## config.mk

```make
export PLATFORM = asap7
export DESIGN_NAME = axis_dot_product
export DESIGN_NICKNAME = d
export VERILOG_FILES = /design/src/rtl/matmul_pkg.sv /design/src/rtl/dot_mac.sv /design/src/rtl/axis_dot_product.sv
export SDC_FILE = /design/constraint.sdc
export NUM_CORES = 1
export LEC_CHECK = 0
export ABC_AREA = 1
export BUFFER_PORTS_ARGS = -buffer_cell BUFx2_ASAP7_75t_R
export CAP_MARGIN = 15
export CORE_ASPECT_RATIO = 0.75
export CORE_MARGIN = 2.5
export CORE_UTILIZATION = 45
export CORNER = TC
export CTS_BUF_LIST = BUFx16f_ASAP7_75t_R
export CTS_CLUSTER_SIZE = 14
export DETAILED_ROUTE_END_ITERATION = 16
export GPL_TIMING_DRIVEN = 0
export PLACE_DENSITY = 0.75
export SETUP_SLACK_MARGIN = 10.0
export SLEW_MARGIN = 0
export SYNTH_ARGS = -nofsm -noshare
export SYNTH_HDL_FRONTEND = slang
export SYNTH_SLANG_ARGS = --single-unit
```

## constraint.sdc

```tcl
# times in ps, capacitances in fF
create_clock -name clock -period 1930 [get_ports clock]
set_input_delay 193 -clock clock [delete_from_list [all_inputs] [get_ports clock]]
set_output_delay 193 -clock clock [all_outputs]
set_load 5 [all_outputs]
```

## src/rtl/matmul_pkg.sv

```systemverilog
// rtl/matmul_pkg.sv - shared types and constants for the dot-product datapath
package matmul_pkg;

    localparam int OP_W   = 16;
    localparam int DATA_W = 32;

    localparam logic [DATA_W-1:0] SAT_MAX = 32'h7FFF_FFFF;
    localparam logic [DATA_W-1:0] SAT_MIN = 32'h8000_0000;

    typedef enum logic [1:0] {
        ST_IDLE  = 2'd0,
        ST_ACC   = 2'd1,
        ST_FLUSH = 2'd2,
        ST_SEND  = 2'd3
    } state_t;

endpackage

```

## src/rtl/dot_mac.sv

```systemverilog
// rtl/dot_mac.sv - registered 16x16 signed multiply feeding a wrapping accumulator
module dot_mac
    import matmul_pkg::*;
#(
    parameter int ACC_W = 48
) (
    input  logic                    clock,
    input  logic                    reset,
    input  logic                    enable,
    input  logic                    clear,
    input  logic signed [OP_W-1:0]  a,
    input  logic signed [OP_W-1:0]  b,
    output logic signed [ACC_W-1:0] acc
);

    logic signed [DATA_W-1:0] prod;
    logic                     prod_valid;

    // The product lands one cycle after the beat; the accumulate follows a cycle later.
    always_ff @(posedge clock) begin
        if (reset || clear) begin
            prod       <= '0;
            prod_valid <= 1'b0;
            acc        <= '0;
        end else begin
            prod_valid <= enable;
            if (enable)
                prod <= DATA_W'(a) * DATA_W'(b);
            if (prod_valid)
                acc <= acc + {{(ACC_W-DATA_W){prod[DATA_W-1]}}, prod};
        end
    end

endmodule

```

## src/rtl/axis_dot_product.sv

```systemverilog
// rtl/axis_dot_product.sv - streaming signed dot product per frame; DOT_SATURATE_EN clamps results
module axis_dot_product
    import matmul_pkg::*;
#(
    parameter int ACC_W = 48,
    parameter int CNT_W = 16
) (
    input  logic              clock,
    input  logic              reset,
    input  logic [31:0]       M_AXIS_Recive_tdata,
    input  logic [3:0]        M_AXIS_Recive_tkeep,
    input  logic              M_AXIS_Recive_tlast,
    input  logic              M_AXIS_Recive_tvalid,
    output logic              M_AXIS_Recive_tready,
    input  logic              axi_send_fifo_almost_full_0,
    output logic [31:0]       S_AXIS_Send_tdata,
    output logic [3:0]        S_AXIS_Send_tkeep,
    output logic              S_AXIS_Send_tlast,
    output logic              S_AXIS_Send_tvalid,
    input  logic              S_AXIS_Send_tready,
    output logic [CNT_W-1:0]  frame_cnt,
    output logic              ovf_sticky
);

    state_t                   state, state_next;
    logic                     beat, send_done;
    logic signed [OP_W-1:0]   a_in, b_in;
    logic signed [ACC_W-1:0]  acc;
    logic [ACC_W-DATA_W:0]    acc_hi;
    logic                     out_of_range;
    logic [DATA_W-1:0]        result;

    assign M_AXIS_Recive_tready = ((state == ST_IDLE) || (state == ST_ACC))
                                  && !axi_send_fifo_almost_full_0 && !reset;
    assign beat      = M_AXIS_Recive_tvalid && M_AXIS_Recive_tready;
    assign send_done = (state == ST_SEND) && S_AXIS_Send_tready;

    assign a_in = (M_AXIS_Recive_tkeep[1:0] == 2'b11) ? M_AXIS_Recive_tdata[15:0]  : '0;
    assign b_in = (M_AXIS_Recive_tkeep[3:2] == 2'b11) ? M_AXIS_Recive_tdata[31:16] : '0;

    dot_mac #(.ACC_W(ACC_W)) u_mac (
        .clock  (clock),
        .reset  (reset),
        .enable (beat),
        .clear  (send_done),
        .a      (a_in),
        .b      (b_in),
        .acc    (acc)
    );

    // In range only when every bit from bit 31 upward matches the sign.
    assign acc_hi       = acc[ACC_W-1:DATA_W-1];
    assign out_of_range = !((&acc_hi) || !(|acc_hi));

`ifdef DOT_SATURATE_EN
    assign result = out_of_range ? (acc[ACC_W-1] ? SAT_MIN : SAT_MAX) : acc[DATA_W-1:0];
`else
    assign result = acc[DATA_W-1:0];
`endif

    always_ff @(posedge clock) begin
        if (reset)
            state <= ST_IDLE;
        else
            state <= state_next;
    end

    always_comb begin
        state_next = state;
        case (state)
            ST_IDLE:  if (beat) state_next = M_AXIS_Recive_tlast ? ST_FLUSH : ST_ACC;
            ST_ACC:   if (beat && M_AXIS_Recive_tlast) state_next = ST_FLUSH;
            ST_FLUSH: state_next = ST_SEND;
            ST_SEND:  if (S_AXIS_Send_tready) state_next = ST_IDLE;
            default:  state_next = ST_IDLE;
        endcase
    end

    always_comb begin
        S_AXIS_Send_tvalid = (state == ST_SEND);
        S_AXIS_Send_tdata  = S_AXIS_Send_tvalid ? result : '0;
        S_AXIS_Send_tkeep  = S_AXIS_Send_tvalid ? 4'hF : 4'h0;
        S_AXIS_Send_tlast  = S_AXIS_Send_tvalid;
    end

    always_ff @(posedge clock) begin
        if (reset) begin
            frame_cnt  <= '0;
            ovf_sticky <= 1'b0;
        end else begin
            if (send_done)
                frame_cnt <= frame_cnt + CNT_W'(1);
            if ((state == ST_SEND) && out_of_range)
                ovf_sticky <= 1'b1;
        end
    end

endmodule

```

## asap7_excerpts/config.mk

```make
# Excerpt of asap7/config.mk
# A value set with ?= is a default, which the design's own settings replace.
export DONT_USE_CELLS          = *x1p*_ASAP7* *xp*_ASAP7*
export DONT_USE_CELLS          += SDF* ICG*
export IO_PLACER_H             ?= M4
export IO_PLACER_V             ?= M5
export MIN_ROUTING_LAYER       ?= M2
export MIN_CLK_ROUTING_LAYER   ?= M4
export MAX_ROUTING_LAYER       ?= M7
```

## asap7_excerpts/tech.lef

```lef
# Excerpt of asap7/lef/asap7_tech_1x_201209.lef
LAYER M1
  TYPE ROUTING ;
  DIRECTION VERTICAL ;
  PITCH 0.036 ;
  WIDTH 0.018 ;
END M1
LAYER M2
  TYPE ROUTING ;
  DIRECTION HORIZONTAL ;
  WIDTH 0.018 ;
  PITCH 0.045 0.036 ;
END M2
LAYER M3
  TYPE ROUTING ;
  DIRECTION VERTICAL ;
  PITCH 0.036 ;
  WIDTH 0.018 ;
END M3
LAYER M4
  TYPE ROUTING ;
  DIRECTION HORIZONTAL ;
  PITCH 0.048 ;
  WIDTH 0.024 ;
END M4
LAYER M5
  TYPE ROUTING ;
  DIRECTION VERTICAL ;
  PITCH 0.048 ;
  WIDTH 0.024 ;
END M5
LAYER M6
  TYPE ROUTING ;
  DIRECTION HORIZONTAL ;
  PITCH 0.064 ;
  WIDTH 0.032 ;
END M6
LAYER M7
  TYPE ROUTING ;
  DIRECTION VERTICAL ;
  PITCH 0.064 ;
  WIDTH 0.032 ;
  TYPE ROUTING ;
  DIRECTION VERTICAL ;
END M7
# Excerpt of asap7/lef/asap7sc7p5t_28_R_1x_220121a.lef
SITE asap7sc7p5t
  CLASS CORE ;
  SIZE 0.054 BY 0.270 ;
END asap7sc7p5t
```

## asap7_excerpts/setRC.tcl

```tcl
# Excerpt of asap7/setRC.tcl
# kohm/um and fF/um, for estimates until the routed wires are extracted.
set_layer_rc -layer M2 -resistance 4.62311E-02 -capacitance 1.84542E-01
set_layer_rc -layer M3 -resistance 3.63251E-02 -capacitance 1.53955E-01
set_layer_rc -layer M4 -resistance 2.03083E-02 -capacitance 1.89434E-01
set_layer_rc -layer M5 -resistance 1.93005E-02 -capacitance 1.71593E-01
set_layer_rc -layer M6 -resistance 1.18619E-02 -capacitance 1.76146E-01
set_layer_rc -layer M7 -resistance 1.25311E-02 -capacitance 1.47030E-01
set_wire_rc -signal -resistance 3.23151E-02 -capacitance 1.73323E-01
set_wire_rc -clock -resistance 5.13971E-02 -capacitance 1.44549E-01
```

## asap7_excerpts/cells.lib

```liberty
/* Excerpt of the cell library that the flow read, with its values unchanged. Cells: for some kinds
   of gate, the type with the most total area after synthesis of run 1. Some cells of the worst
   setup path after layout of run 1 are included. Delay tables are given for some arcs of that path.
   Of an arc's conditions, only those that set its delay on the path are kept. The other tables are
   samples, cut to their first index points. All files have the units and conditions of the first.
   Other cells, attributes and tables are omitted. */
/* asap7/lib/NLDM/asap7sc7p5t_SEQ_RVT_TT_nldm_220123.lib */
library (asap7sc7p5t_SEQ_RVT_TT_nldm_220123) {
  delay_model : table_lookup;
  capacitive_load_unit (1,ff);
  leakage_power_unit : "1pW";
  time_unit : "1ps";
  voltage_unit : "1V";
  nom_temperature : 25;
  nom_voltage : 0.7;
  operating_conditions (PVT_0P7V_25C) {
    process : 1;
    temperature : 25;
    voltage : 0.7;
  }
  cell (DFFHQNx1_ASAP7_75t_R) {
    area : 0.2916;
    leakage_power () {
      value : 229.737;
    }
    pin (QN) {
      direction : output;
      function : "IQN";
    }
    pin (CLK) {
      direction : input;
      capacitance : 0.474736;
    }
    pin (D) {
      direction : input;
      capacitance : 0.558822;
    }
    ff (IQN,IQNN) {
      clocked_on : "CLK";
      next_state : "!D";
    }
  }
}
/* asap7/lib/NLDM/asap7sc7p5t_SIMPLE_RVT_TT_nldm_211120.lib.gz */
library (asap7sc7p5t_SIMPLE_RVT_TT_nldm_211120) {
  lu_table_template (delay_template_7x7_x1) {
    variable_1 : input_net_transition;
    variable_2 : total_output_net_capacitance;
  }
  power_lut_template (power_template_7x7_x1) {
    variable_1 : input_transition_time;
    variable_2 : total_output_net_capacitance;
  }
  cell (AND2x2_ASAP7_75t_R) {
    area : 0.08748;
    leakage_power () {
      value : 149.786;
    }
    pin (Y) {
      direction : output;
      function : "(A * B)";
    }
    pin (A) {
      direction : input;
      capacitance : 0.483326;
    }
    pin (B) {
      direction : input;
      capacitance : 0.526322;
    }
  }
  cell (FAx1_ASAP7_75t_R) {
    area : 0.20412;
    leakage_power () {
      value : 212.189;
    }
    pin (CON) {
      direction : output;
      function : "(!A * !B) + (!A * !CI) + (!B * !CI)";
      internal_power () {
        related_pin : "CI";
        when : "(!A * B)";
        rise_power (power_template_7x7_x1) {
          index_1 ("5, 10, 20");
          index_2 ("0.72, 1.44, 2.88");
          values ( \
            "0.210659, 0.211477, 0.212252", \
            "0.209169, 0.209889, 0.210842", \
            "0.204622, 0.206806, 0.208157" \
          );
        }
      }
    }
    pin (SN) {
      direction : output;
      function : "(A * B * !CI) + (A * !B * CI) + (!A * B * CI) + (!A * !B * !CI)";
      timing () {
        related_pin : "CON";
        timing_sense : negative_unate;
        timing_type : combinational_fall;
        when : "(A * B * !CI)";
        cell_fall (delay_template_7x7_x1) {
          index_1 ("5, 10, 20, 40, 80, 160, 320");
          index_2 ("0.72, 1.44, 2.88, 5.76, 11.52, 23.04, 46.08");
          values ( \
            "9.12427, 12.398, 18.7909, 31.5272, 56.9556, 107.771, 209.391", \
            "10.8285, 14.1095, 20.6066, 33.3658, 58.81, 109.612, 211.192", \
            "14.0135, 17.6039, 24.0146, 36.8151, 62.3052, 113.18, 214.715", \
            "18.2866, 23.1746, 31.0126, 44.0089, 69.345, 120.212, 221.661", \
            "23.8213, 30.5483, 41.0534, 57.5739, 83.5708, 133.98, 235.823", \
            "30.8099, 39.9598, 54.6252, 76.8691, 110.184, 161.981, 263.522", \
            "39.1439, 51.6344, 71.6335, 102.424, 148.252, 215.907, 320.89" \
          );
        }
      }
    }
    pin (A) {
      direction : input;
      capacitance : 1.82696;
    }
    pin (B) {
      direction : input;
      capacitance : 1.99671;
    }
    pin (CI) {
      direction : input;
      capacitance : 1.49446;
    }
  }
  cell (NAND2x2_ASAP7_75t_R) {
    area : 0.1458;
    pin (Y) {
      direction : output;
      function : "(!A) + (!B)";
      timing () {
        related_pin : "A";
        timing_sense : negative_unate;
        timing_type : combinational;
        cell_rise (delay_template_7x7_x1) {
          index_1 ("5, 10, 20, 40, 80, 160, 320");
          index_2 ("1.44, 2.88, 5.76, 11.52, 23.04, 46.08, 92.16");
          values ( \
            "10.308, 13.3441, 19.0595, 30.568, 53.4593, 99.1586, 190.513", \
            "12.0015, 14.9962, 20.89, 32.3737, 55.2773, 100.898, 192.259", \
            "15.6461, 18.69, 24.5359, 36.0475, 58.9927, 104.532, 195.885", \
            "21.1904, 25.2834, 32.0861, 43.7188, 66.3631, 112.205, 203.298", \
            "28.903, 34.6813, 43.8463, 58.3173, 81.7271, 126.992, 217.873", \
            "40.2223, 47.9293, 60.3941, 80.5302, 110.895, 157.637, 248.58", \
            "56.9282, 67.1518, 84.3181, 111.403, 153.341, 214.891, 310.729" \
          );
        }
      }
    }
    pin (A) {
      direction : input;
      capacitance : 1.92205;
    }
    pin (B) {
      direction : input;
      capacitance : 2.03952;
    }
  }
  cell (XOR2x2_ASAP7_75t_R) {
    area : 0.16038;
    leakage_power () {
      value : 239.295;
    }
    pin (Y) {
      direction : output;
      function : "(A * !B) + (!A * B)";
      timing () {
        related_pin : "B";
        timing_sense : negative_unate;
        timing_type : combinational;
        when : "A";
        cell_rise (delay_template_7x7_x1) {
          index_1 ("5, 10, 20, 40, 80, 160, 320");
          index_2 ("1.44, 2.88, 5.76, 11.52, 23.04, 46.08, 92.16");
          values ( \
            "32.5345, 36.3248, 42.84, 54.7157, 77.7193, 123.356, 214.509", \
            "34.2749, 38.0655, 44.5554, 56.4433, 79.4343, 125.095, 216.234", \
            "37.7394, 41.5295, 48.0387, 59.902, 82.9035, 128.555, 219.702", \
            "43.6157, 47.4716, 53.9766, 65.8144, 88.7999, 134.452, 225.6", \
            "52.0016, 55.7896, 62.2897, 74.1808, 97.1982, 142.854, 233.986", \
            "63.9462, 67.7605, 74.2719, 86.1931, 109.219, 154.952, 246.014", \
            "81.2097, 85.0174, 91.5746, 103.507, 126.559, 172.199, 263.328" \
          );
        }
      }
    }
    pin (A) {
      direction : input;
      capacitance : 0.920837;
    }
    pin (B) {
      direction : input;
      capacitance : 0.972031;
    }
  }
}
```

### The excerpt's cells in the synthesized netlist of run 1

Instances and area
* FAx1: number 223, area of all instances 45.519 um2
* XOR2x2: number 189, area of all instances 30.312 um2
* DFFHQNx1: number 100, area of all instances 29.160 um2
* AND2x2: number 311, area of all instances 27.206 um2
* NAND2x2: number 3, area of all instances 0.437 um2
* types not in the excerpt (37): number 1477, area of all instances 117.704 um2
* total: number 2303, area of all instances 250.339 um2

### Cell delays on the worst setup path of the routed design of run 1

Extracted parasitics: loads include the wires, and delays are computed at the effective capacitance, not at the whole load.

* path kind: in2reg
* arrival at the input port: 193.0 ps

Arc by arc
* BUFx2: pins A -> Y, transitions fall -> fall, input wire delay 0.1 ps, input slew 0.2 ps, fanout 5, load 5.99 fF, cell delay 25.2 ps
* NAND2x2: pins A -> Y, transitions fall -> rise, input wire delay 0.8 ps, input slew 25.7 ps, fanout 6, load 12.49 fF, cell delay 39.4 ps
* INVx6: pins A -> Y, transitions rise -> fall, input wire delay 1.7 ps, input slew 65.3 ps, fanout 10, load 11.49 fF, cell delay 22.1 ps
* NAND2x2: pins B -> Y, transitions fall -> rise, input wire delay 2.1 ps, input slew 31.2 ps, fanout 8, load 13.97 fF, cell delay 42.0 ps
* NOR2x1: pins A -> Y, transitions rise -> fall, input wire delay 1.4 ps, input slew 74.5 ps, fanout 3, load 5.18 fF, cell delay 46.0 ps
* XNOR2x2: pins A -> Y, transitions fall -> rise, input wire delay 0.7 ps, input slew 54.6 ps, fanout 8, load 9.38 fF, cell delay 54.4 ps
* INVx1: pins A -> Y, transitions rise -> fall, input wire delay 2.6 ps, input slew 50.2 ps, fanout 2, load 2.03 fF, cell delay 22.3 ps
* NOR2x1: pins A -> Y, transitions fall -> rise, input wire delay 0.1 ps, input slew 25.8 ps, fanout 1, load 0.63 fF, cell delay 14.0 ps
* AO21x1: pins B -> Y, transitions rise -> rise, input wire delay 0.0 ps, input slew 13.4 ps, fanout 7, load 14.23 fF, cell delay 68.0 ps
* FAx1: pins B -> SN, transitions rise -> fall, input wire delay 4.6 ps, input slew 136.9 ps, fanout 5, load 5.79 fF, cell delay 172.5 ps
* FAx1: pins A -> CON, transitions fall -> rise, input wire delay 0.3 ps, input slew 169.7 ps, fanout 3, load 2.79 fF, cell delay 72.3 ps
* FAx1: pins CON -> SN, transitions rise -> fall, input wire delay 0.0 ps, input slew 91.1 ps, fanout 1, load 1.86 fF, cell delay 35.0 ps
* FAx1: pins CI -> CON, transitions fall -> rise, input wire delay 0.2 ps, input slew 69.6 ps, fanout 1, load 0.79 fF, cell delay 36.8 ps
* FAx1: pins CON -> SN, transitions rise -> fall, input wire delay 0.0 ps, input slew 49.3 ps, fanout 1, load 0.75 fF, cell delay 19.8 ps
* INVx1: pins A -> Y, transitions fall -> rise, input wire delay 0.0 ps, input slew 39.1 ps, fanout 1, load 1.73 fF, cell delay 21.9 ps
* FAx1: pins CI -> SN, transitions rise -> fall, input wire delay 0.2 ps, input slew 25.6 ps, fanout 2, load 1.70 fF, cell delay 61.0 ps
* XOR2x2: pins B -> Y, transitions fall -> rise, input wire delay 0.2 ps, input slew 55.0 ps, fanout 4, load 3.89 fF, cell delay 52.6 ps
* AND2x2: pins A -> Y, transitions rise -> rise, input wire delay 0.4 ps, input slew 24.3 ps, fanout 2, load 2.27 fF, cell delay 26.0 ps
* NAND2x1: pins A -> Y, transitions rise -> fall, input wire delay 0.1 ps, input slew 15.6 ps, fanout 1, load 0.60 fF, cell delay 9.4 ps
* OA211x2: pins C -> Y, transitions fall -> fall, input wire delay 0.1 ps, input slew 11.0 ps, fanout 1, load 0.62 fF, cell delay 36.7 ps
* OA21x2: pins B -> Y, transitions fall -> fall, input wire delay 0.0 ps, input slew 12.6 ps, fanout 2, load 2.00 fF, cell delay 20.7 ps
* INVx1: pins A -> Y, transitions fall -> rise, input wire delay 0.2 ps, input slew 13.5 ps, fanout 1, load 1.33 fF, cell delay 12.3 ps
* OAI21x1: pins B -> Y, transitions rise -> fall, input wire delay 0.1 ps, input slew 15.5 ps, fanout 1, load 2.27 fF, cell delay 15.9 ps
* AOI21x1: pins A1 -> Y, transitions fall -> rise, input wire delay 0.7 ps, input slew 20.8 ps, fanout 1, load 0.71 fF, cell delay 13.3 ps

* arrival time: 1149.4 ps
* required time: 1964.4 ps
* path slack: 814.9 ps

==> results of run 1 <==
-- Yosys cell counts, drive strengths merged --
cell type	count
AND4	4
AO221	1
AO21	128
OR2	7
AOI22	2
NAND3	10
OA21	113
AO22	2
OA211	6
OAI22	1
AND3	56
OAI21	47
NOR3	3
FA	223
INV	536
AND2	312
NOR2	205
OR5	3
DFFHQN	100
XOR2	190
AO32	16
NAND2	108
AOI21	83
XNOR2	45
AOI221	2
OR3	9
BUF	80
OR4	2
AOI211	2
MAJ	7
-- routing by layer --
| metal | share of wire | vias up |
|---|---|---|
| M4 | 0.14 | 72 |
| M6 | 0 | 0 |
| M2 | 0.39 | 9796 |
| M7 | 0 | - |
| M5 | 0.016 | 0 |
| M3 | 0.46 | 1191 |
| M1 | - | 6624 |
-- layout make-up --
class                           count  area, sq um
Fill cell                        2744          276
Multi-Input combinational cell   1587          191
Sequential cell                   100         29.2
Inverter                          536         23.7
Timing Repair Buffer               93         6.78
Buffer                             80         6.25
Tap cell                          186         5.42
Clock buffer                        9         2.89
Clock inverter                      7        0.948
-- worst paths after layout --
check                        end              startpoint  cells after the start  slack (ps)
setup reg to reg   u_mac.acc[44]           u_mac.prod[0]                     22        1406
setup / recovery  u_mac.prod[31]  M_AXIS_Recive_tkeep[2]                     22         815
hold / removal     u_mac.prod[5]           u_mac.prod[5]                      1          60
hold reg to reg    u_mac.prod[5]           u_mac.prod[5]                      1          60
-- stage by stage --
stage	utilization	hold slack (ps)
floorplan	-	58.5
finish	0.491	60.2
CTS	0.491	60.5
detailed placement	0.484	60.5
global placement	0.484	60.5
global route	0.491	62.4
-- state kept, by name (all words and copies together) (netlist names) --
register	count
u_mac.prod	32
state	2
u_mac.acc	48
ovf_sticky	1
u_mac.prod_valid	1
frame_cnt	16
-- power breakdown --
| group | internal, mW | total [mW] | switching (mW) |
|---|---|---|---|
| registers | 0.0658 | 0.0696 | 0.00380 |
| clock network | 0.0344 | 0.0616 | 0.0272 |
| logic | 0.0424 | 0.0941 | 0.0515 |
-- logic make-up after synthesis --
group | after synthesis | synth area share
buffers and inverters | 616 | 0.120
AO/OA/AOI/OAI | 403 | 0.168
XOR/XNOR | 235 | 0.151
adder cells (fa/ha/maj) | 230 | 0.185
flip-flops | 100 | 0.116
AND/OR/NAND/NOR | 719 | 0.260
==> reports/results.ini, run 1 <==
[floorplan]
start_util = 0.461
fp.dieH_um = 25.4
core_area_sq_um = 543
placementRows = 74
die_w_um = 32.2
io_pins = 98
dieArea_sq_um = 820

[synth]
synth-seq-cells = 100
syn-instance-count = 2303
synth_largest_area_cell = FAx1
syn_avg_cell_area_sq_um = 0.109
ys_warn_count = 1
synthDistinctLibCells = 42
synth_top_area_frac = 0.182
ys_seq_area_frac = 0.116
syn_area_sq_um = 250
synth_area_leaders = FAx1, XOR2x2, DFFHQNx1
syn_nets = 2568

[layout]
final_cell_count_no_fill = 2598
layout-drive-gt1-share = 0.368
finalNetCount = 2672
final_area_sq_um = 266
area_growth_pct = 6.41
layout.cells.most_common_list = INVx1, AND2x2, FAx1, NOR2x1, XOR2x2
antennaDiodeCount = 0
final_common_cell = INVx1

[worst_setup_path]
crit_chain = BUFx2, NAND2x2, INVx6, NAND2x2, NOR2x1, XNOR2x2, INVx1, NOR2x1, AO21x1, FAx1, FAx1, FAx1, INVx1, FAx1, XOR2x2, AND2x2, NAND2x1, OA211x2, OA21x2, INVx1, OAI21x1, AOI21x1
crit_path_end_kind = flip-flop
path_buf_inv = 5
worstPathRequired_ps = 1964
critPathMostFrequentCell = FAx1
cp_max_fo = 10
cp_slowest_stage_delay_ps = 173
crit_arrival_ps = 1149
criticalPathCategory = primary input to flip-flop
slowest_stage = FAx1
startpoint_type = primary input
cp_top_family = adder cells

[sta]
period_needed_ps = 1115
relSlewSlack = 0.455
layout_worst_path_cycle_share = 0.578
drv_slew = 0
final.setup_skew_ps = 7.62
hold_viol_final = 0
worstMarginPinSlew_ps = 174
finalSetupViolations = 0
setup-tns-final_ps = 0
rsz0062_at_grt = no
max_freq_mhz = 897
fin_ws_ps = 815

[worst_hold_path]
hold_path_class = flip-flop to flip-flop

[grt]
gr-total-overflow = 0
grtUsagem2 = 0.196
grt_use_m3 = 0.154
busiest_layer = M2
grt_pass1_wl_um = 8610
use_m4 = 0.0264
grt_max_degree = 19
track_usage = 0.0796
grt_pass1_vias = 16800

[power]
total_power_mw = 0.225
power.density_nw_per_um2 = 846
leakage_nw = 267
vdd_drop_max_uv = 728

[clock_tree]
post-cts-setup-buffer-count = 0
h-tree-depth = 3
ctsResizeCount = 0
cts_tree = done
clock_latency_ps = 54
holdBufCountCts = 0
root_buffer = BUFx16f
cts_sinks = 100
numCtsBuffers = 9
path_clk_slew_ps = 16
clockBufferDepth = 2

[drt]
wl_m2_um = 2080
dr_wl_m4_um = 735
via_count = 17700
drt_iter0_drc = 355
drtPass1Iterations = 4
dr_wl_m3_um = 2470
routed_wl_um = 5380
via_per_inst = 6.81
drt_drc_violations_left = 0
antenna_left = 0
wire_per_inst_um = 2.07

[job]
cap_violations = 0

[status]
status = complete, no violations

[placement]
place_area_sq_um = 263
port_buffers = 93
dpl.hpwl_um = 4760
post-place-ws_ps = 758
gp_congestion = 0.614
dp_cells = 2582

No activity file was read; power rests on OpenSTA's default activity.
==> run 2: changes to the inputs <==
Settings changed: ABC_AREA 1 to 0, PLACE_DENSITY 0.75 to 0.77.
Clock period 1930 ps to 987 ps, I/O delays scaled along.
==> reports/results.ini, run 2 <==
[drt]
drtPass1Iterations = 4  ; unchanged
antenna_left = 0  ; unchanged
drt_drc_violations_left = 0  ; unchanged
via_per_inst = 7.36  ; +8.1%
via_count = 19000  ; +7.3%
drt_iter0_drc = 549  ; +55%
routed_wl_um = 5840  ; +8.7%
wire_per_inst_um = 2.26  ; +9.5%

[clock_tree]
cts_sinks = 100  ; unchanged
clockBufferDepth = 2  ; unchanged
root_buffer = BUFx16f
path_clk_slew_ps = 14  ; -2 ps
h-tree-depth = 3  ; unchanged
numCtsBuffers = 9  ; unchanged
cts_tree = done
holdBufCountCts = 0  ; unchanged
clock_latency_ps = 51  ; -3 ps

[layout]
seq_area_sq_um = 29.2  ; unchanged
reg.largest.list = u_mac.acc: 48 flops, u_mac.prod: 32 flops, frame_cnt: 16 flops
antennaDiodeCount = 0  ; unchanged
final_util = 0.510  ; +0.0189
area_growth_pct = 10.6
largest-register = u_mac.acc
layout.cells.most_common_list = INVx1, FAx1, AND3x1, BUFx2, AND2x2
final_common_cell = INVx1
final_area_sq_um = 277  ; +3.9%
finalNetCount = 2653  ; -0.71%
nFillCells = 2638  ; -3.9%
multi_input_area_sq_um = 194  ; +1.7%
layout-drive-gt1-share = 0.412  ; +0.0443
largest_reg_flops = 48  ; unchanged

[worst_setup_path]
cp_top_family = adder cells
criticalPathCategory = primary input to flip-flop
crit_path_end_kind = flip-flop
startpoint_type = primary input
r2r-end = u_mac.acc[42]
critPathMostFrequentCell = MAJx2
slowest_stage = FAx1
rrSetupSlack_ps = 451  ; -955 ps
worstPathRequired_ps = 1022  ; -943 ps
cp_max_fo = 10  ; unchanged
rr_startpoint = u_mac.acc[0]
cp_slowest_stage_delay_ps = 60  ; -113 ps
crit_arrival_ps = 1023  ; -126 ps
reg2regPathDepth = 15  ; -32%
path_buf_inv = 10  ; +5
path_depth = 31  ; +41%

[grt]
grt_pass1_vias = 17400  ; +3.9%
grt_pass1_wl_um = 9080  ; +5.5%
gr-total-overflow = 0  ; unchanged
grt_max_degree = 19  ; unchanged
track_usage = 0.0841  ; +0.00445

[sta]
relSlewSlack = 0.626  ; +0.170
hold_slack_ps = 52.8  ; -7.34 ps
period_needed_ps = 989
drv_slew = 0  ; unchanged
max_freq_mhz = 1010
final.setup_skew_ps = 4.21  ; -3.40 ps
rsz0062_at_grt = yes
worstMarginPinSlew_ps = 120  ; -54.5 ps
finalSetupViolations = 1  ; +1
hold_viol_final = 0  ; unchanged
fin_ws_ps = -1.71  ; -817 ps
layout_worst_path_cycle_share = 1.00

[power]
power.density_nw_per_um2 = 1540  ; +82%
total_power_mw = 0.425  ; +89%
vdd_drop_max_uv = 1830  ; +150%
leakage_nw = 293  ; +9.6%

[placement]
post-place-ws_ps = -159  ; -917 ps
place_area_sq_um = 264  ; +0.41%
port_buffers = 90  ; -3.2%
gp_congestion = 0.612  ; -0.23%
dpl.hpwl_um = 4920  ; +3.3%

[status]
violations = setup timing
status = finished with violations

[floorplan]
core_area_sq_um = 543  ; unchanged
placementRows = 74  ; unchanged
io_pins = 98  ; unchanged
dieArea_sq_um = 819  ; about the same
fp.dieH_um = 25.4  ; about the same
die_w_um = 32.2  ; about the same
start_util = 0.461  ; about the same

[synth]
synth_largest_area_cell = FAx1
ys_seq_area_frac = 0.117  ; about the same
synth_top_area_frac = 0.182  ; about the same
ys_warn_count = 1  ; unchanged
synth-seq-cells = 100  ; unchanged
yosysMostFrequentCell = INVx1
synth_compound_area_frac = 0.113  ; -0.0548
ys_async_sr_fraction = 0  ; unchanged
synth_fa_ha_area_frac = 0.226  ; +0.0406
syn-instance-count = 2228  ; -3.3%
yosys.area_share.xor_xnor = 0.156  ; +0.00528
syn_area_sq_um = 250  ; about the same
syn_avg_cell_area_sq_um = 0.112  ; +3.3%
syn_nets = 2493  ; -2.9%
synthFlopType = DFFHQNx1
synthDistinctLibCells = 43  ; +2.4%
synth_comb_area_leader = simple AND/OR/NAND/NOR gates
synth_area_leaders = FAx1, DFFHQNx1, XNOR2x2
yosys.area_share.simple = 0.275  ; +0.0150
synth_common_cells = INVx1, AND3x1, FAx1, AND2x2, XNOR2x2

[worst_hold_path]
hold_path_class = flip-flop to flip-flop
whs_endpoint = ovf_sticky
hold_start = ovf_sticky
hold_path_depth = 1  ; unchanged

[job]
cap_violations = 0  ; unchanged

-- run 2: cell types whose count changed after synthesis, sizes merged, moves of 104 or more --
cell / change
NOR2: -121
XOR2: -104
INV: -117
AND2: -126
AND3: +173
XNOR2: +112
-- run 2: cell families (layout without fill, tap and decap cells) --
| kind of cell | count (synthesis) | after routing |
|---|---|---|
| fa+ha+maj | 307 | 307 |
| xor+xnor | 243 | 243 |
| flops | 100 | 100 |
| simple gates | 771 | 771 |
| compound gates | 253 | 253 |
| buf+inv | 554 | 719 |
-- run 2: per-stage QoR --
step / setup TNS, ps / instances
CTS: -4.61 / 2563
floorplan: -49.2 / 2228
global placement: -546 / 2504
global route: -33.1 / 2579
finish: -1.71 / 2579
detailed placement: -718 / 2504
-- run 2: worst max-delay path by stage --
stage                           startpoint        endpoint  slack (ps)
CTS                 M_AXIS_Recive_tkeep[2]  u_mac.prod[31]          -5
finish              M_AXIS_Recive_tkeep[3]  u_mac.prod[31]          -2
global route        M_AXIS_Recive_tkeep[3]  u_mac.prod[31]         -33
global placement    M_AXIS_Recive_tkeep[0]  u_mac.prod[31]        -142
detailed placement  M_AXIS_Recive_tkeep[0]  u_mac.prod[31]        -159
floorplan           M_AXIS_Recive_tkeep[3]  u_mac.prod[31]         -49
-- run 2: repair_timing --
item,in CTS,in global routing
setup buffers,43,15
cloned,0,2
setup endpoints to repair,8,3
pin swaps,56,55
gates resized for setup,61,29
-- run 2: power breakdown --
group,internal [mW],switching [mW]
logic,0.0739,0.0867
registers,0.126,0.00493
clock network,0.0798,0.0537
total,0.279,0.145
-- run 2: layer usage --
layer,global-route usage,vias to the layer above,wire [um]
M1,-,6836,-
M2,0.203,10500,2100
M3,0.158,1486,2670
M4,0.0382,141,987
M5,0.0104,6,86
M6,0,0,2
M7,0,-,0
-- run 2: final cells by class --
class | instances | share of cell area
flip-flops and latches | 100 | 0.105
inverters | 419 | 0.0664
clock buffers | 11 | 0.0128
plain buffers | 134 | 0.0460
repair buffers | 150 | 0.0435
clock inverters | 5 | 0.00348
multi-input cells | 1574 | 0.703
well taps | 186 | 0.0196
==> run 3: changes to the inputs <==
Settings changed: PLACE_DENSITY 0.77 to 0.66.
==> reports/results.ini, run 3 (same netlist as run 2, synthesis figures left out) <==
[clock_tree]
numCtsBuffers = 9  ; unchanged
root_buffer = BUFx16f
h-tree-depth = 3  ; unchanged
clock_latency_ps = 50  ; about the same
path_clk_slew_ps = 16  ; +2 ps
cts_sinks = 100  ; unchanged
cts_tree = done
clockBufferDepth = 2  ; unchanged

[drt]
routed_wl_um = 5880  ; +0.62%
wire_per_inst_um = 2.27  ; +0.38%
drt_drc_violations_left = 0  ; unchanged
wl_m2_um = 2320  ; +11%
via_per_inst = 7.28  ; -1.1%
via_count = 18800  ; -0.87%
antenna_left = 0  ; unchanged
dr_wl_m4_um = 752  ; -24%
dr_wl_m3_um = 2690  ; +0.75%
drtPass1Iterations = 4  ; unchanged
drt_iter0_drc = 494  ; -10%

[worst_hold_path]
hold_start = ovf_sticky
hold_path_depth = 1  ; unchanged
hold_path_class = flip-flop to flip-flop

[status]
status = finished with violations
violations = setup timing

[job]
cap_violations = 0  ; unchanged

[power]
total_power_mw = 0.416  ; -2.1%
swShare = 0.354  ; +0.0119
vdd_drop_max_uv = 1370  ; -25%
leakage_nw = 294  ; +0.35%
power.density_nw_per_um2 = 1500  ; -2.5%
internal-power_mw = 0.269  ; -3.9%
power.switching_mw = 0.147  ; +1.3%
pwr-share-clk = 0.295  ; -0.019
comb_power_share = 0.391  ; +0.013
p_seq_frac = 0.314  ; +0.007

[worst_setup_path]
reg2regPathDepth = 15  ; unchanged
startpoint_type = primary input
crit_path_end_kind = flip-flop
crit_arrival_ps = 1024  ; about the same
cp_slowest_stage_delay_ps = 54  ; -6 ps
slowest_stage = FAx1
cp_max_fo = 10  ; unchanged
criticalPathCategory = primary input to flip-flop
r2r-end = u_mac.acc[42]
crit_end = u_mac.prod[31]
critPathLaunch = M_AXIS_Recive_tdata[20]
path_buf_inv = 9  ; -1
rrSetupSlack_ps = 447  ; -4 ps
cp_top_family = adder cells
rr_startpoint = u_mac.acc[0]
path_depth = 30  ; -3.2%
worstPathRequired_ps = 1021  ; about the same
critPathMostFrequentCell = FAx1

[grt]
grt_pass1_wl_um = 9170  ; +0.97%
grt_use_m3 = 0.161  ; +0.00269
busiest_layer = M2
grt_pass1_vias = 17200  ; -1.5%
use_m4 = 0.0248  ; -0.0135
gr-total-overflow = 0  ; unchanged
track_usage = 0.0852  ; +0.00115
grtUsagem2 = 0.216  ; +0.0131
grt_max_degree = 20  ; +1

[floorplan]
io_pins = 98  ; unchanged
die_w_um = 32.2  ; unchanged
dieArea_sq_um = 819  ; unchanged
placementRows = 74  ; unchanged
core_area_sq_um = 543  ; unchanged
fp.dieH_um = 25.4  ; unchanged
start_util = 0.461  ; unchanged

[sta]
layout_worst_path_cycle_share = 1.00  ; about the same
fin_ws_ps = -2.27  ; -0.560 ps
rsz0062_at_grt = yes
finalSetupViolations = 1  ; unchanged
hold_viol_final = 0  ; unchanged
relSlewSlack = 0.574  ; -0.0515
period_needed_ps = 989  ; +0.560 ps
hold_slack_ps = 53.2  ; +0.384 ps
max_freq_mhz = 1010  ; about the same
final.setup_skew_ps = 4.33  ; +0.119 ps
drv_slew = 0  ; unchanged
worstMarginPinSlew_ps = 136  ; +16.5 ps

[layout]
layout-drive-gt1-share = 0.414  ; +0.00189
final_common_cell = INVx1
reg.largest.list = u_mac.acc: 48 flops, u_mac.prod: 32 flops, frame_cnt: 16 flops
antennaDiodeCount = 0  ; unchanged
final_cell_count_no_fill = 2585  ; +0.23%
largest-register = u_mac.acc
layout.cells.most_common_list = INVx1, FAx1, AND3x1, AND2x2, BUFx2
area_growth_pct = 11.0
largest_reg_flops = 48  ; unchanged
finalNetCount = 2659  ; +0.23%
final_util = 0.512  ; +0.00191

[placement]
dpl.hpwl_um = 4930  ; +0.30%
dp_cells = 2504  ; unchanged
gp_congestion = 0.597  ; -2.5%
port_buffers = 90  ; unchanged

-- run 3: metrics by stage --
stage	TNS (ps)	cell area [sq um]	setup WS (ps)
after global placement	-660	264	-162
after global routing	-48.2	278	-42.5
after CTS	0	277	5.69
after floorplan	-49.2	252	-49.2
final	-2.27	278	-2.27
after detailed placement	-749	264	-166
-- run 3: cell type report --
class	instances	area, sq um
clock inverter	7	1.65
sequential	100	29.2
clock buffer	9	2.89
timing repair buffer	156	12.7
buffer	134	12.9
fill	2893	265
inverter	419	18.3
multi-input combinational	1574	195
tap	186	5.42
-- run 3: worst min-delay path by stage --
stage,endpoint,slack (ps)
3_5_place_dp,ovf_sticky,53
2_1_floorplan,ovf_sticky,51
3_3_place_gp,ovf_sticky,53
5_1_grt,ovf_sticky,56
6_report,ovf_sticky,53
4_1_cts,ovf_sticky,54
-- run 3: worst register-to-register path: stages, from the launching register on --
cell and delay (ps):
DFFHQNx1 70, NOR2x1 23, FAx1 30, MAJx2 38, OA211x2 36, OR4x1 41, AO21x1 28, AOI21x1 18
OA31x2 33, OA21x2 30, AOI221x1 41, OR3x1 43, AND5x1 27, OA21x2 24, XNOR2x2 28, AND2x2 19
-- run 3: metal layers --
| layer | up-vias | share of wire |
|---|---|---|
| M5 | 2 | 0.020 |
| M4 | 103 | 0.13 |
| M3 | 1248 | 0.46 |
| M7 | - | 0 |
| M1 | 6849 | - |
| M6 | 0 | 0 |
| M2 | 10600 | 0.39 |
-- run 3: power by group through the flow --
stage          clock, mW  sequential, mW  combinational [mW]
6_report           0.123           0.131               0.163
5_1_grt            0.128           0.131               0.170
4_1_cts            0.124           0.131               0.161
3_5_place_dp           0           0.134               0.149
3_3_place_gp           0           0.134               0.147
2_1_floorplan          0           0.133               0.129
-- run 3: what timing repair did --
item / in CTS / in global routing
setup buffers: 56 / 6
resized for setup: 88 / 14
pin swaps: 61 / 21
endpoints found under the setup margin: 8 / 3
hold buffers: 0 / 0
gates cloned: 4 / 0
